<file path="config.mk">
export PLATFORM = asap7
export DESIGN_NAME = fsm_mestre_envase
export DESIGN_NICKNAME = d
export VERILOG_FILES = /design/src/rtl/fsm_mestre_envase.sv
export SDC_FILE = /design/constraint.sdc
export NUM_CORES = 1
export LEC_CHECK = 0
export ABC_AREA = 1
export BUFFER_PORTS_ARGS = -buffer_cell BUFx4_ASAP7_75t_R
export CAP_MARGIN = 10
export CORE_ASPECT_RATIO = 1.2
export CORE_UTILIZATION = 58
export CORNER = TC
export CTS_BUF_LIST = BUFx8_ASAP7_75t_R
export DETAILED_ROUTE_END_ITERATION = 7
export PLACE_DENSITY = 0.81
export SLEW_MARGIN = 20
export SYNTH_ARGS = -nofsm -noshare
export SYNTH_HDL_FRONTEND = slang
export SYNTH_SLANG_ARGS = --single-unit
</file>
<file path="constraint.sdc">
# times in ps, capacitances in fF
create_clock -name clk -period 490 [get_ports clk]
set_input_delay 49 -clock clk [delete_from_list [all_inputs] [get_ports clk]]
set_output_delay 49 -clock clk [all_outputs]
set_load 5 [all_outputs]
</file>
<file path="src/rtl/fsm_mestre_envase.sv">
`default_nettype none
// ============================================================================
//  Module      : fsm_mestre_envase
//  Description : Master sequencer for the bottling line. It walks the
//                conveyor through the fill, cork and exit stations, times the
//                filling valve and the corking actuator, tracks cork stock and
//                counts finished bottles (0..99).
//                Optional move watchdog: define FSM_MESTRE_WATCHDOG_EN.
//  Revision    : 1.0 - initial release
// ============================================================================
module fsm_mestre_envase #(
  parameter int unsigned T_ENCHER    = 150_000_000,
  parameter int unsigned T_VEDAR     = 50_000_000,
  parameter int unsigned T_TIMEOUT   = 500_000_000,
  parameter int unsigned ESTOQUE_INI = 20
) (
  input  logic       clk,
  input  logic       reset,
  input  logic       start,
  input  logic       repor_rolhas,
  input  logic       tarefa_concluida,
  output logic       cmd_mover,
  output logic [1:0] sel_destino,
  output logic       valvula_ativa,
  output logic       vedador_ativo,
  output logic       alarme_rolha,
  output logic [7:0] estoque,
  output logic [6:0] contador_garrafas,
  output logic       erro_timeout,
  output logic [3:0] estado
);

  localparam logic [3:0] S_IDLE       = 4'd0;
  localparam logic [3:0] S_MOVE_ENCH  = 4'd1;
  localparam logic [3:0] S_ENCHENDO   = 4'd2;
  localparam logic [3:0] S_MOVE_VED   = 4'd3;
  localparam logic [3:0] S_VEDANDO    = 4'd4;
  localparam logic [3:0] S_MOVE_SAIDA = 4'd5;
  localparam logic [3:0] S_CONTA      = 4'd6;
  localparam logic [3:0] S_ALARME     = 4'd7;
  localparam logic [3:0] S_ERRO       = 4'd8;

  // Dwell counter values on the last cycle of each timed state
  localparam logic [31:0] C_ENCH_LAST    = 32'(T_ENCHER - 1);
  localparam logic [31:0] C_VED_LAST     = 32'(T_VEDAR - 1);
  localparam logic [31:0] C_TIMEOUT_LAST = 32'(T_TIMEOUT - 1);
  localparam logic [7:0]  C_STOCK_FULL   = 8'(ESTOQUE_INI);
  localparam logic [7:0]  C_STOCK_TAKEN  = 8'(ESTOQUE_INI - 1);

`ifdef FSM_MESTRE_WATCHDOG_EN
  localparam logic C_WD_EN = 1'b1;
`else
  localparam logic C_WD_EN = 1'b0;
`endif

  logic [3:0]  state_q, state_d;
  logic [31:0] dwell_q, dwell_d;
  logic [7:0]  estoque_q, estoque_d;
  logic [6:0]  contador_q, contador_d;

  logic w_wd_fire;
  logic w_stock_take;

  // Watchdog fires on the T_TIMEOUT-th consecutive MOVE cycle without arrival
  assign w_wd_fire    = C_WD_EN && !tarefa_concluida && (dwell_q == C_TIMEOUT_LAST);
  // A cork is consumed on the MOVE_VED -> VEDANDO edge
  assign w_stock_take = (state_q == S_MOVE_VED) && tarefa_concluida && (estoque_q != 8'd0);

  // State register
  always_ff @(posedge clk) begin
    if (reset) state_q <= S_IDLE;
    else       state_q <= state_d;
  end

  // Next-state logic
  always_comb begin
    state_d = state_q;
    case (state_q)
      S_IDLE:       if (start) state_d = S_MOVE_ENCH;
      S_MOVE_ENCH: begin
        if (tarefa_concluida) state_d = S_ENCHENDO;
        else if (w_wd_fire)   state_d = S_ERRO;
      end
      S_ENCHENDO:   if (dwell_q == C_ENCH_LAST) state_d = S_MOVE_VED;
      S_MOVE_VED: begin
        if (tarefa_concluida) state_d = (estoque_q != 8'd0) ? S_VEDANDO : S_ALARME;
        else if (w_wd_fire)   state_d = S_ERRO;
      end
      S_ALARME:     if (repor_rolhas) state_d = S_VEDANDO;
      S_VEDANDO:    if (dwell_q == C_VED_LAST) state_d = S_MOVE_SAIDA;
      S_MOVE_SAIDA: begin
        if (tarefa_concluida) state_d = S_CONTA;
        else if (w_wd_fire)   state_d = S_ERRO;
      end
      S_CONTA:      state_d = start ? S_MOVE_ENCH : S_IDLE;
      S_ERRO:       state_d = S_ERRO;
      default:      state_d = S_IDLE;
    endcase
  end

  // Datapath next values: dwell counter, cork stock, bottle counter
  always_comb begin
    if (state_d != state_q)      dwell_d = 32'd0;
    else if (dwell_q != '1)      dwell_d = dwell_q + 32'd1;
    else                         dwell_d = dwell_q;

    // A refill landing on a cork-consuming edge still loses that cork
    estoque_d = estoque_q;
    if (repor_rolhas)
      estoque_d = (w_stock_take || (state_q == S_ALARME)) ? C_STOCK_TAKEN : C_STOCK_FULL;
    else if (w_stock_take)
      estoque_d = estoque_q - 8'd1;

    contador_d = contador_q;
    if (state_q == S_CONTA)
      contador_d = (contador_q == 7'd99) ? 7'd0 : contador_q + 7'd1;
  end

  // Datapath registers
  always_ff @(posedge clk) begin
    if (reset) begin
      dwell_q    <= 32'd0;
      estoque_q  <= C_STOCK_FULL;
      contador_q <= 7'd0;
    end else begin
      dwell_q    <= dwell_d;
      estoque_q  <= estoque_d;
      contador_q <= contador_d;
    end
  end

  // Moore output decode from the state register
  always_comb begin
    cmd_mover     = 1'b0;
    sel_destino   = 2'd0;
    valvula_ativa = 1'b0;
    vedador_ativo = 1'b0;
    alarme_rolha  = 1'b0;
    erro_timeout  = 1'b0;
    case (state_q)
      S_MOVE_ENCH:  cmd_mover = 1'b1;
      S_ENCHENDO:   valvula_ativa = 1'b1;
      S_MOVE_VED: begin
        cmd_mover   = 1'b1;
        sel_destino = 2'd1;
      end
      S_VEDANDO: begin
        vedador_ativo = 1'b1;
        sel_destino   = 2'd1;
      end
      S_ALARME: begin
        alarme_rolha = 1'b1;
        sel_destino  = 2'd1;
      end
      S_MOVE_SAIDA: begin
        cmd_mover   = 1'b1;
        sel_destino = 2'd2;
      end
      S_CONTA:      sel_destino = 2'd2;
      S_ERRO:       erro_timeout = C_WD_EN;
      default:      cmd_mover = 1'b0;
    endcase
  end

  assign estoque           = estoque_q;
  assign contador_garrafas = contador_q;
  assign estado            = state_q;

endmodule
`default_nettype wire

</file>
After elaboration in Yosys (flattened, before gate mapping)
Index checks and enable logic that the tools add are counted.
W data, S select, Z words.
- flip-flop bits (word level): 51
- input port bits: 5
- output and inout port bits: 26
- logic and storage cells: 49
- add/subtract/negate cells: 3
- equal/unequal tests: 13
- muxes and demuxes: 19
- reduce and logical (&&, ||, !) cells: 10
- operator list (operator ; count):
    $pmux W4 S9 ; 1
    $add A32 B1 Y32 const B ; 1
    $eq A32 B26 Y1 const B ; 1
    $eq A32 B28 Y1 const B ; 1
    $ne A32 B32 Y1 const B ; 1
    $mux W4 ; 7
    $eq A4 B3 Y1 const B ; 4
    $mux W8 ; 2
    $eq A4 B2 Y1 const B ; 2
    $reduce_bool A8 Y1 ; 1
    $sub A8 B1 Y8 const B ; 1
    $add A7 B1 Y7 const B ; 1
    $eq A7 B7 Y1 const B ; 1
    $mux W7 ; 1
    $reduce_or A3 Y1 ; 2
    $mux W1 ; 5
    $eq A4 B1 Y1 const B ; 1
    $eq A4 B4 Y1 const B ; 1
    $logic_not A4 Y1 ; 1
    $ne A4 B4 Y1 ; 1
    $pmux W2 S2 ; 1
    $reduce_or A2 Y1 ; 2
    $mux W3 ; 1
    $logic_and A1 B1 Y1 ; 2
    3 further kinds ; 3

Logic depth before layout (Yosys ltp)
Gate-level depths: netlist of the first run.
- word-level depth: 6
- depth in mapped cells: 12
- depth with buffers taken out: 10

Worst setup path before layout of the first run
OpenSTA, ideal clock, no wires.
- path type: reg2reg
- from: register dwell_q[0]
- to: register dwell_q[21]
- setup time: 20.8 ps
- data arrival time: 278.3 ps
- required time: 469.2 ps
- setup slack: 190.9 ps
- cell stages (with the launch flop): 9
- path buffers: 0
- period minus slack after synthesis: 299.1 ps
- cells stage by stage: DFFHQNx1 NOR2x2 NAND3x2 NOR2x2 NAND2x1 NOR2x1 NAND2x1 XNOR2x2 AOI21x1
- word-level cells in the longest chain between the ends: 5
- elaborated cells on any way between the ends: 9
- those cells by class: add/sub (1); eq/ne (4); mux (3); reduce/logical (1)
- ends and longest elaborated chain (what ; line ; source):
    start: declaration ; 57 ; logic [31:0] dwell_q, dwell_d;
    start signal: assignment ; 126 ; dwell_q <= dwell_d;
    $eq A32 B26 Y1 or $eq A32 B28 Y1 (tied branches) ; 90, 84 ;
    $mux W4 (on tied branches) ; 90, 84 ;
    $pmux W4 S9 ; 78 ; case (state_q)
    $ne A4 B4 Y1 ; 103 ; if (state_d != state_q) dwell_d = 32'd0;
    $reduce_or A2 Y1 (no line) ; - ;
Parallel ways exist; a longest one is shown, timed or not.
A chain may end at the register's enable or synchronous reset.

Worst setup path in the final report of the first run
- from: register state_q[1] (netlist: estado[1])
- to: register dwell_q[27]
- word-level cells in the longest chain between the ends: 4
- elaborated cells on any way between the ends: 19
- those cells by class: eq/ne (9); mux (8); reduce/logical (2)
- ends and longest elaborated chain (what ; line ; source):
    start: declaration ; 56 ; logic [3:0] state_q, state_d;
    start signal: assignment ; 72 ; else state_q <= state_d;
    $eq A4 B4 Y1 (tied with other cells) ; 78 ;
    $pmux W4 S9 ; 78 ;
    $ne A4 B4 Y1 (*) ; 103 ;
    $reduce_or A2 Y1 (no line) (*) ; - ;
Mark *: on every way between the ends. The rest lies on a longest branch, timed or not.

==> results of run 1 <==
metal layers:
layer / part of all wire / track usage / routed length (um) / vias up
M7: 0 / 0 / 0 / -
M6: 0 / 0 / 0 / 0
M5: 0.022 / 0.0202 / 15 / 0
M4: 0.042 / 0.0177 / 29 / 17
M3: 0.51 / 0.152 / 346 / 84
M2: 0.43 / 0.163 / 293 / 1579
M1: - / - / - / 1258
cell usage in the layout, fill, tap and decap left out, types with 10 or more instances in the layout:
cell      instances
DFFHQNx1         51
INVx1            49
NOR2x1           44
NAND2x1          42
AOI21x1          40
BUFx4            29
AND2x2           16
XOR2x2           16
AO21x1           14
OA21x2           12
NOR2x2           11
AND3x1           11
OAI21x1          11
OR3x1            10
critical path: stages (launching register included):
cell and delay (ps):
DFFHQNx1 91, NOR2x2 36, NAND2x2 25, INVx4 11, NOR2x1 13, NAND2x1 12, OAI21x1 15, AOI21x1 17
NAND2x2 91, NOR2x1 37
state kept, by name (all words and copies together) (netlist names):
register           flops
contador_garrafas      7
dwell_q               32
estoque                8
estado                 4
kinds of logic after synthesis:
kind of cell,synth area share
compound gates,0.181
flops,0.310
simple gates,0.349
other cells,0.000910
buf+inv,0.0859
xor+xnor,0.0734
final timing paths:
check,startpoint,to,depth (start not counted)
min reg2reg,dwell_q[31],dwell_q[31],1
max reg2reg,estado[1],dwell_q[27],9
min,reset,estoque[1],2
max,estado[1],dwell_q[27],9
layout make-up:
class                           instances  share of cell area
Multi-Input combinational cell        264               0.552
Clock buffer                            5              0.0166
Clock inverter                          1            0.000832
Sequential cell                        51               0.283
Tap cell                               72              0.0399
Timing Repair Buffer                   30              0.0580
Tie cell                                1            0.000832
Inverter                               54              0.0491
power groups by stage:
stage | clock network [mW] | registers, mW | logic [mW]
2_1_floorplan | 0 | 0.131 | 0.0280
3_3_place_gp | 0 | 0.132 | 0.0271
3_5_place_dp | 0 | 0.132 | 0.0273
4_1_cts | 0.0742 | 0.128 | 0.0273
5_1_grt | 0.0778 | 0.128 | 0.0284
6_report | 0.0728 | 0.128 | 0.0272
per-stage QoR:
step / cells / instance area [um2] / hold slack (ps) / utilization / setup slack (ps)
after global placement: 472 / 51.6 / 60.8 / 0.643 / 131
final: 478 / 52.6 / 25.7 / 0.655 / 114
after floorplan: 380 / 48.0 / 58.2 / - / 191
after detailed placement: 472 / 51.6 / 62.0 / 0.643 / 129
after global routing: 478 / 52.6 / 24.6 / 0.655 / 106
after CTS: 478 / 52.6 / 25.2 / 0.655 / 121
==> results.toml, run 1 <==
[worst_setup_path]
crit_required_ps = 529
reg2reg_slack_ps = 114
crit_path_end_kind = "flop"
cp.arrival_ps = 416
worstSetupPathType = "reg -> reg"
path_max_fanout = 32
crit_path_start_kind = "flop"

[yosys]
synth-seq-cells = 51
synth_nets = 385
ys_warn_count = 1
yosys-top-cells-count = "51 x DFFHQNx1, 48 x INVx1, 44 x NOR2x1"
synth_ff_type = "DFFHQNx1"
ys_seq_area_frac = 0.310
synth_area_leaders = "DFFHQNx1 31%, AOI21x1 9.7%, NOR2x1 8.0%"
netlist_area_um2 = 48.0
async_flop_share = 0
syn_avg_cell_area_um2 = 0.126
synthCells = 380
synth_most_common_cell = "DFFHQNx1"
synth_top_cell_by_area = "DFFHQNx1"
yosysTopAreaCellShare = 0.310
ys_types = 35

[layout]
layout.area.seq_um2 = 14.9
final_nets = 412
n_fill_cell = 416
drive_above_1_share = 0.278
multiInputGateArea_um2 = 29.0
syn_to_final_growth_pct = 9.41
antenna_cells = 0

[power_and_ir_drop]
seqPwrFrac = 0.561
p_leak_nw = 49.5
power_density_nw_per_um2 = 4340
p_switching_uw = 58.5
fin_total_pwr_uw = 228
ir_worst_vdd_mv = 1.59
p_int_uw = 170
swShare = 0.256
p_clk_frac = 0.319
combinationalPowerShare = 0.119

[clocking]
cts-root-buf = "BUFx8"
clock_sinks = 51
htree_levels = 2
clk_pin_slew_ps = 17
post-cts-setup-buffers = 0
clock_latency_ps = 49
cts_tree = "built"
clock_path_buffers = 2
cts.repair.resized = 0
ctsHoldBuffers = 0
numCtsBuffers = 5

[global_routing]
grt_remaining_overflow = 0
grt_max_degree = 33
grt_pass1_vias = 2948
track_usage = 0.0729
grt_pass1_wl_um = 1230

[place]
hpwlAfterDp_um = 548
numPortBuffers = 29
place.gp.congestion = 0.548

[routing]
via_per_inst = 6.15
routed_wl_um = 685
drt-initial-drc-count = 80
ant_nets = 0
first_pass_iters = 4
drc = 0
wire_per_inst_um = 1.43
num_vias = 2938

[timing]
rsz0062_at_grt = "false"
setup_violations = 0
slew_headroom = 0.316
fin_crit_sh = 0.768
fin_worst_skew_ps = 2.34
fmax_mhz = 2660
tns_ps = 0
worstMarginPinSlew_ps = 219
min_period_ps = 376
slew_violations = 0
hold_violations = 0

[floorplanning]
rows = 36
num_io_pins = 31
dieArea_um2 = 123
die_y_um = 12.0
coreArea_um2 = 80.3
start_util = 0.598
die_x_um = 10.3

[run_status]
status = "finished, final reports clean"

[hold_path]
min_path_type = "in -> reg"

[run]
drv_cap = 0
Note: power is estimated with default switching activity, not from simulation.
==> inputs of run 2 (changes only) <==
- ABC_AREA: 1 -> 0
- CORE_UTILIZATION: 58 -> 55
- PLACE_DENSITY: 0.81 -> 0.82
- clock period: 490 -> 320 ps (I/O delays scaled with it)
==> run 2 against run 1 <==
Net effect:
- non-clock buffer count is 44 higher
- core utilization is 4.3 points higher
- clock skew is 0.92 ps higher
- final area is 5.9% lower
- largest power group unchanged
- hold slack worse by 24 ps
- clock power is 68% higher
- sequential power is 51% higher
- cell count is 7.3% lower
- power is 56% higher
==> results.toml, run 2 <==
[hold_path]
whs_path_depth = 2
hold_end = "estado[0]"
hp-start = "reset"
min_path_type = "in -> reg"

[yosys]
syn_avg_cell_area_um2 = 0.130
async_flop_share = 0
ys_warn_count = 1
netlist_area_um2 = 40.1
ys_seq_area_frac = 0.371
synth_area_leaders = "DFFHQNx1 37%, OA21x2 10%, XOR2x2 6.0%"
ys_types = 31
synth_nets = 313
synth_most_common_cell = "DFFHQNx1"
yosys-top-cells-count = "51 x DFFHQNx1, 41 x OA21x2, 32 x INVx1"
synth_ff_type = "DFFHQNx1"
synth-seq-cells = 51
yosysTopAreaCellShare = 0.371
synth_top_cell_by_area = "DFFHQNx1"
synthCells = 308

[power_and_ir_drop]
ir_worst_vdd_mv = 2.64
power_density_nw_per_um2 = 7210
p_clk_frac = 0.343
p_leak_nw = 57.1
swShare = 0.247
combinationalPowerShare = 0.115
p_int_uw = 268
seqPwrFrac = 0.542
p_switching_uw = 87.9

[worst_setup_path]
rr_worst_depth = 7
cpMaxStageDelayCell = "DFFHQNx1"
max_stage_delay_ps = 56
reg2reg_slack_ps = 2
crit_path_start_kind = "flop"
worstReg2RegStart = "dwell_q[8]"
crit-reg2reg-capture = "dwell_q[23]"
crit_required_ps = 359
worstSetupPathType = "reg -> reg"
cp_cell_sequence = "OR4x2 > BUFx6f > OR2x6 > OR4x1 > OR5x1 > XOR2x2 > OA21x2"
cp.arrival_ps = 357
path_max_fanout = 5
crit_path_end_kind = "flop"

[layout]
final_cell_mix = "51 x DFFHQNx1, 41 x OA21x2, 38 x BUFx3"
fin_cells = 443
multiInputGateArea_um2 = 22.7
drive_above_1_share = 0.507
final_nets = 379
layout.area.seq_um2 = 14.9
n_fill_cell = 360
largest_reg_flops = 32
top_register = "dwell_q"
syn_to_final_growth_pct = 23.3
antenna_cells = 0
final_common_cell = "DFFHQNx1"

[place]
place.gp.congestion = 0.540
hpwlAfterDp_um = 542
place_inst = 432
numPortBuffers = 29
place_ws_ps = -8.96

[clocking]
cts_tree = "built"
cts-root-buf = "BUFx8"
htree_levels = 2
clock_path_buffers = 2
clock_latency_ps = 50
numCtsBuffers = 5
clk_pin_slew_ps = 19
clock_sinks = 51

[routing]
ant_nets = 0
via_per_inst = 6.56
drc = 0
first_pass_iters = 2
drt-initial-drc-count = 55
routed_wl_um = 692
wire_per_inst_um = 1.56
num_vias = 2908

[floorplanning]
dieArea_um2 = 111
start_util = 0.566
coreArea_um2 = 70.9
num_io_pins = 31
die_x_um = 9.79
die_y_um = 11.4
rows = 34

[timing]
min_period_ps = 318
slew_violations = 0
slew_headroom = 0.804
worst_slack_ps = 1.66
hold_violations = 0
fin_worst_skew_ps = 3.26
worstMarginPinSlew_ps = 62.7
setup_violations = 0
tns_ps = 0
fmax_mhz = 3140
fin_crit_sh = 0.995
rsz0062_at_grt = "true"

[global_routing]
track_usage = 0.0785
grt_remaining_overflow = 0
grt_pass1_vias = 2749
grt_max_degree = 25
grt_pass1_wl_um = 1160

[run]
drv_cap = 0

[run_status]
status = "finished, final reports clean"
==> run 2: cell count changes after synthesis, moves of 6 or more <==
cell     delta
INVx1      -16
BUFx2      +11
OA21x2     +29
NAND2x1    -32
NOR2x1     -36
OR4x1      +10
NOR2x2     -11
OR3x1      +10
AOI21x1    -35
NAND3x1     -6
AO21x1      -6
==> run 2: final cells by class <==
cell class,count,share of cell area
multi-input cells,208,0.460
well taps,68,0.0401
clock buffers,5,0.0177
clock inverters,3,0.00472
repair buffers,74,0.146
tie cells,1,0.000885
inverters,33,0.0298
flip-flops and latches,51,0.301
==> run 2: cell families (layout without fill, tap and decap cells) <==
logic type | Yosys count | after routing | share of synthesized area
other cells | 1 | 1 | 0.00109
simple gates | 113 | 113 | 0.271
buf+inv | 48 | 115 | 0.0658
flops | 51 | 51 | 0.371
compound gates | 68 | 68 | 0.183
xor+xnor | 27 | 27 | 0.108
==> run 2: power groups by stage <==
stage | Combinational, mW | Sequential [mW] | Clock (mW)
after global routing | 0.0426 | 0.193 | 0.128
after global placement | 0.0403 | 0.200 | 0
after detailed placement | 0.0407 | 0.200 | 0
after CTS | 0.0408 | 0.193 | 0.123
final | 0.0410 | 0.193 | 0.122
after floorplan | 0.0281 | 0.201 | 0
==> run 2: layer usage <==
layer | GRT usage | routed length [um]
M2 | 0.165 | 268
M3 | 0.172 | 360
M4 | 0.0187 | 44
M5 | 0.0226 | 19
M6 | 0 | 0
M7 | 0 | 0
==> run 2: worst max-delay path: cells and delay by family (launching register included) <==
| family | cells | cell delay (ps) |
|---|---|---|
| AOI/OAI and AO/OA | 1 | 20 |
| DFF | 1 | 56 |
| xor gates and xnor gates | 1 | 35 |
| buffers and inverters | 1 | 21 |
| and+or+nand+nor | 4 | 175 |
==> run 2: what timing repair did <==
| item | 4_1_cts | 5_1_grt |
|---|---|---|
| hold endpoints to repair | 0 | 1 |
| setup buffers | 0 | 2 |
| pin swaps | 0 | 4 |
| hold buffers | 0 | 1 |
| gates cloned | 0 | 0 |
| gates resized for setup | 1 | 0 |
| endpoints found under the setup margin | 10 | 8 |
==> run 2: per-stage QoR <==
stage	utilization	hold WS (ps)	instance area, um2	total power, mW
floorplan	-	26.7	40.3	0.229
global route	0.697	1.73	49.4	0.364
global placement	0.678	54.9	48.1	0.241
detailed placement	0.678	54.9	48.1	0.241
CTS	0.694	0.293	49.2	0.357
finish	0.697	1.46	49.4	0.356
==> run 2: worst max path at each step <==
stage | from | endpoint | slack (ps) | depth (start not counted)
floorplan | dwell_q[0] | dwell_q[28] | -18 | 8
global placement | dwell_q[4] | dwell_q[26] | -4 | 6
detailed placement | dwell_q[4] | dwell_q[29] | -9 | 7
CTS | dwell_q[4] | dwell_q[28] | 0.3 | 6
global route | dwell_q[8] | dwell_q[23] | -2 | 7
finish | dwell_q[8] | dwell_q[23] | 2 | 7
==> inputs of run 3 (changes only) <==
- GPL_ROUTABILITY_DRIVEN: not set -> 0
- GPL_TIMING_DRIVEN: not set -> 0
==> run 3 against run 2 <==
Net effect:
- the flow now finishes with violations (negative setup slack)
- via count is 0.34% lower
- die area stayed put
- highest routed layer unchanged
- core utilization is 1.6 points lower
- largest power group unchanged
- sequential share of layout area is 0.72 points higher
==> results.toml, run 3 (synthesis gave the netlist of run 2 again) <==
[hold_path]
min_path_type = "in -> reg"

[global_routing]
grt_max_degree = 16
track_usage = 0.0780
grt_pass1_wl_um = 1150
grt_pass1_vias = 2647
grt_remaining_overflow = 0

[place]
hpwlAfterDp_um = 496
numPortBuffers = 29
place_inst = 405
place_ws_ps = -33.2

[timing]
min_period_ps = 325
fin_crit_sh = 1.02
worstMarginPinSlew_ps = 59.9
timing.hold.ws_ps = 1.25
hold_violations = 0
worst_slack_ps = -5.38
rsz0062_at_grt = "true"
fin_worst_skew_ps = 3.43
slew_headroom = 0.813
setup_violations = 2
tns_ps = -7.36
slew_violations = 0
fmax_mhz = 3070

[layout]
drive_above_1_share = 0.499
syn_to_final_growth_pct = 20.5
fin_cells = 431
top_register = "dwell_q"
final_cell_mix = "50 x DFFHQNx1, 41 x OA21x2, 32 x INVx1"
antenna_cells = 0
final_common_cell = "DFFHQNx1"
final_nets = 367
largest_reg_flops = 32

[floorplanning]
die_x_um = 9.79
rows = 34
num_io_pins = 31
dieArea_um2 = 111
coreArea_um2 = 70.9
start_util = 0.566
die_y_um = 11.4

[clocking]
clock_path_buffers = 2
cts-root-buf = "BUFx8"
clock_sinks = 51
clk_pin_slew_ps = 18
cts_tree = "built"
clock_latency_ps = 50
htree_levels = 2
ctsHoldBuffers = 0
numCtsBuffers = 5

[worst_setup_path]
path_max_fanout = 7
crit_required_ps = 366
cp.arrival_ps = 371
crit_path_start_kind = "flop"
worstSetupPathType = "reg -> reg"
crit_path_end_kind = "flop"

[power_and_ir_drop]
ir_worst_vdd_mv = 2.68
p_leak_nw = 54.3
fin_total_pwr_uw = 354
power_density_nw_per_um2 = 7320

[routing]
ant_nets = 0
drt-initial-drc-count = 46
routed_wl_um = 687
wire_per_inst_um = 1.59
via_per_inst = 6.72
first_pass_iters = 3
num_vias = 2898
drc = 0

[run]
drv_cap = 0

[run_status]
violations = "negative setup slack"
status = "finished with violations"
run 3: cell count changes in the layout (fill, tap and decap cells not counted), sizes merged:
| cell | delta |
|---|---|
| BUF | -12 |
run 3: path summary, 6_finish.rpt:
path,from,to,slack (ps),cells after the start
max reg2reg,dwell_q[2],dwell_q[28],-5,7
min reg2reg,contador_garrafas[5],contador_garrafas[5],71,2
min,repor_rolhas,estoque[2],1,2
max,dwell_q[2],dwell_q[28],-5,7
run 3: what timing repair did:
item,CTS,global route
gates resized for setup,10,6
setup buffers,13,6
gates cloned,0,0
setup endpoints to repair,33,33
pin swaps,10,6
run 3: final cells by class:
cell class	instances	area, um2
repair buffers	48	4.62
fillers	366	22.6
clock buffers	5	0.875
clock inverters	3	0.190
inverters	33	1.47
well taps	68	1.98
tie cells	1	0.0437
plain buffers	14	1.44
flip-flops and latches	51	14.9
multi-input cells	208	22.8
run 3: metrics by stage:
| step | area, um2 | util |
|---|---|---|
| finish | 48.3 | 0.682 |
| global route | 48.3 | 0.682 |
| CTS | 47.7 | 0.673 |
| detailed placement | 45.3 | 0.639 |
| global placement | 45.3 | 0.639 |
| floorplan | 40.3 | - |
run 3: report_power, final:
group | leakage [nW] | switching (mW) | internal [mW] | total (mW)
Clock | 1.37 | 0.0618 | 0.0566 | 0.118
Sequential | 11.2 | 0.00161 | 0.192 | 0.193
Combinational | 41.7 | 0.0223 | 0.0196 | 0.0419
run 3: per-layer routing:
layer  GRT usage  vias up  wire [um]
M7             0        -          0
M6             0        0          0
M5        0.0226        0         15
M4        0.0166       22         45
M3         0.171      145        353
M2         0.166     1572        273
M1             -     1159          -
run 3: worst max-delay path, cell delays in order, from the launching register on:
cell and delay [ps]:
DFFHQNx1 54, OR5x1 63, OR4x2 51, OR3x1 34, BUFx6f 23, OR4x1 46, XNOR2x1 25, OA21x2 24
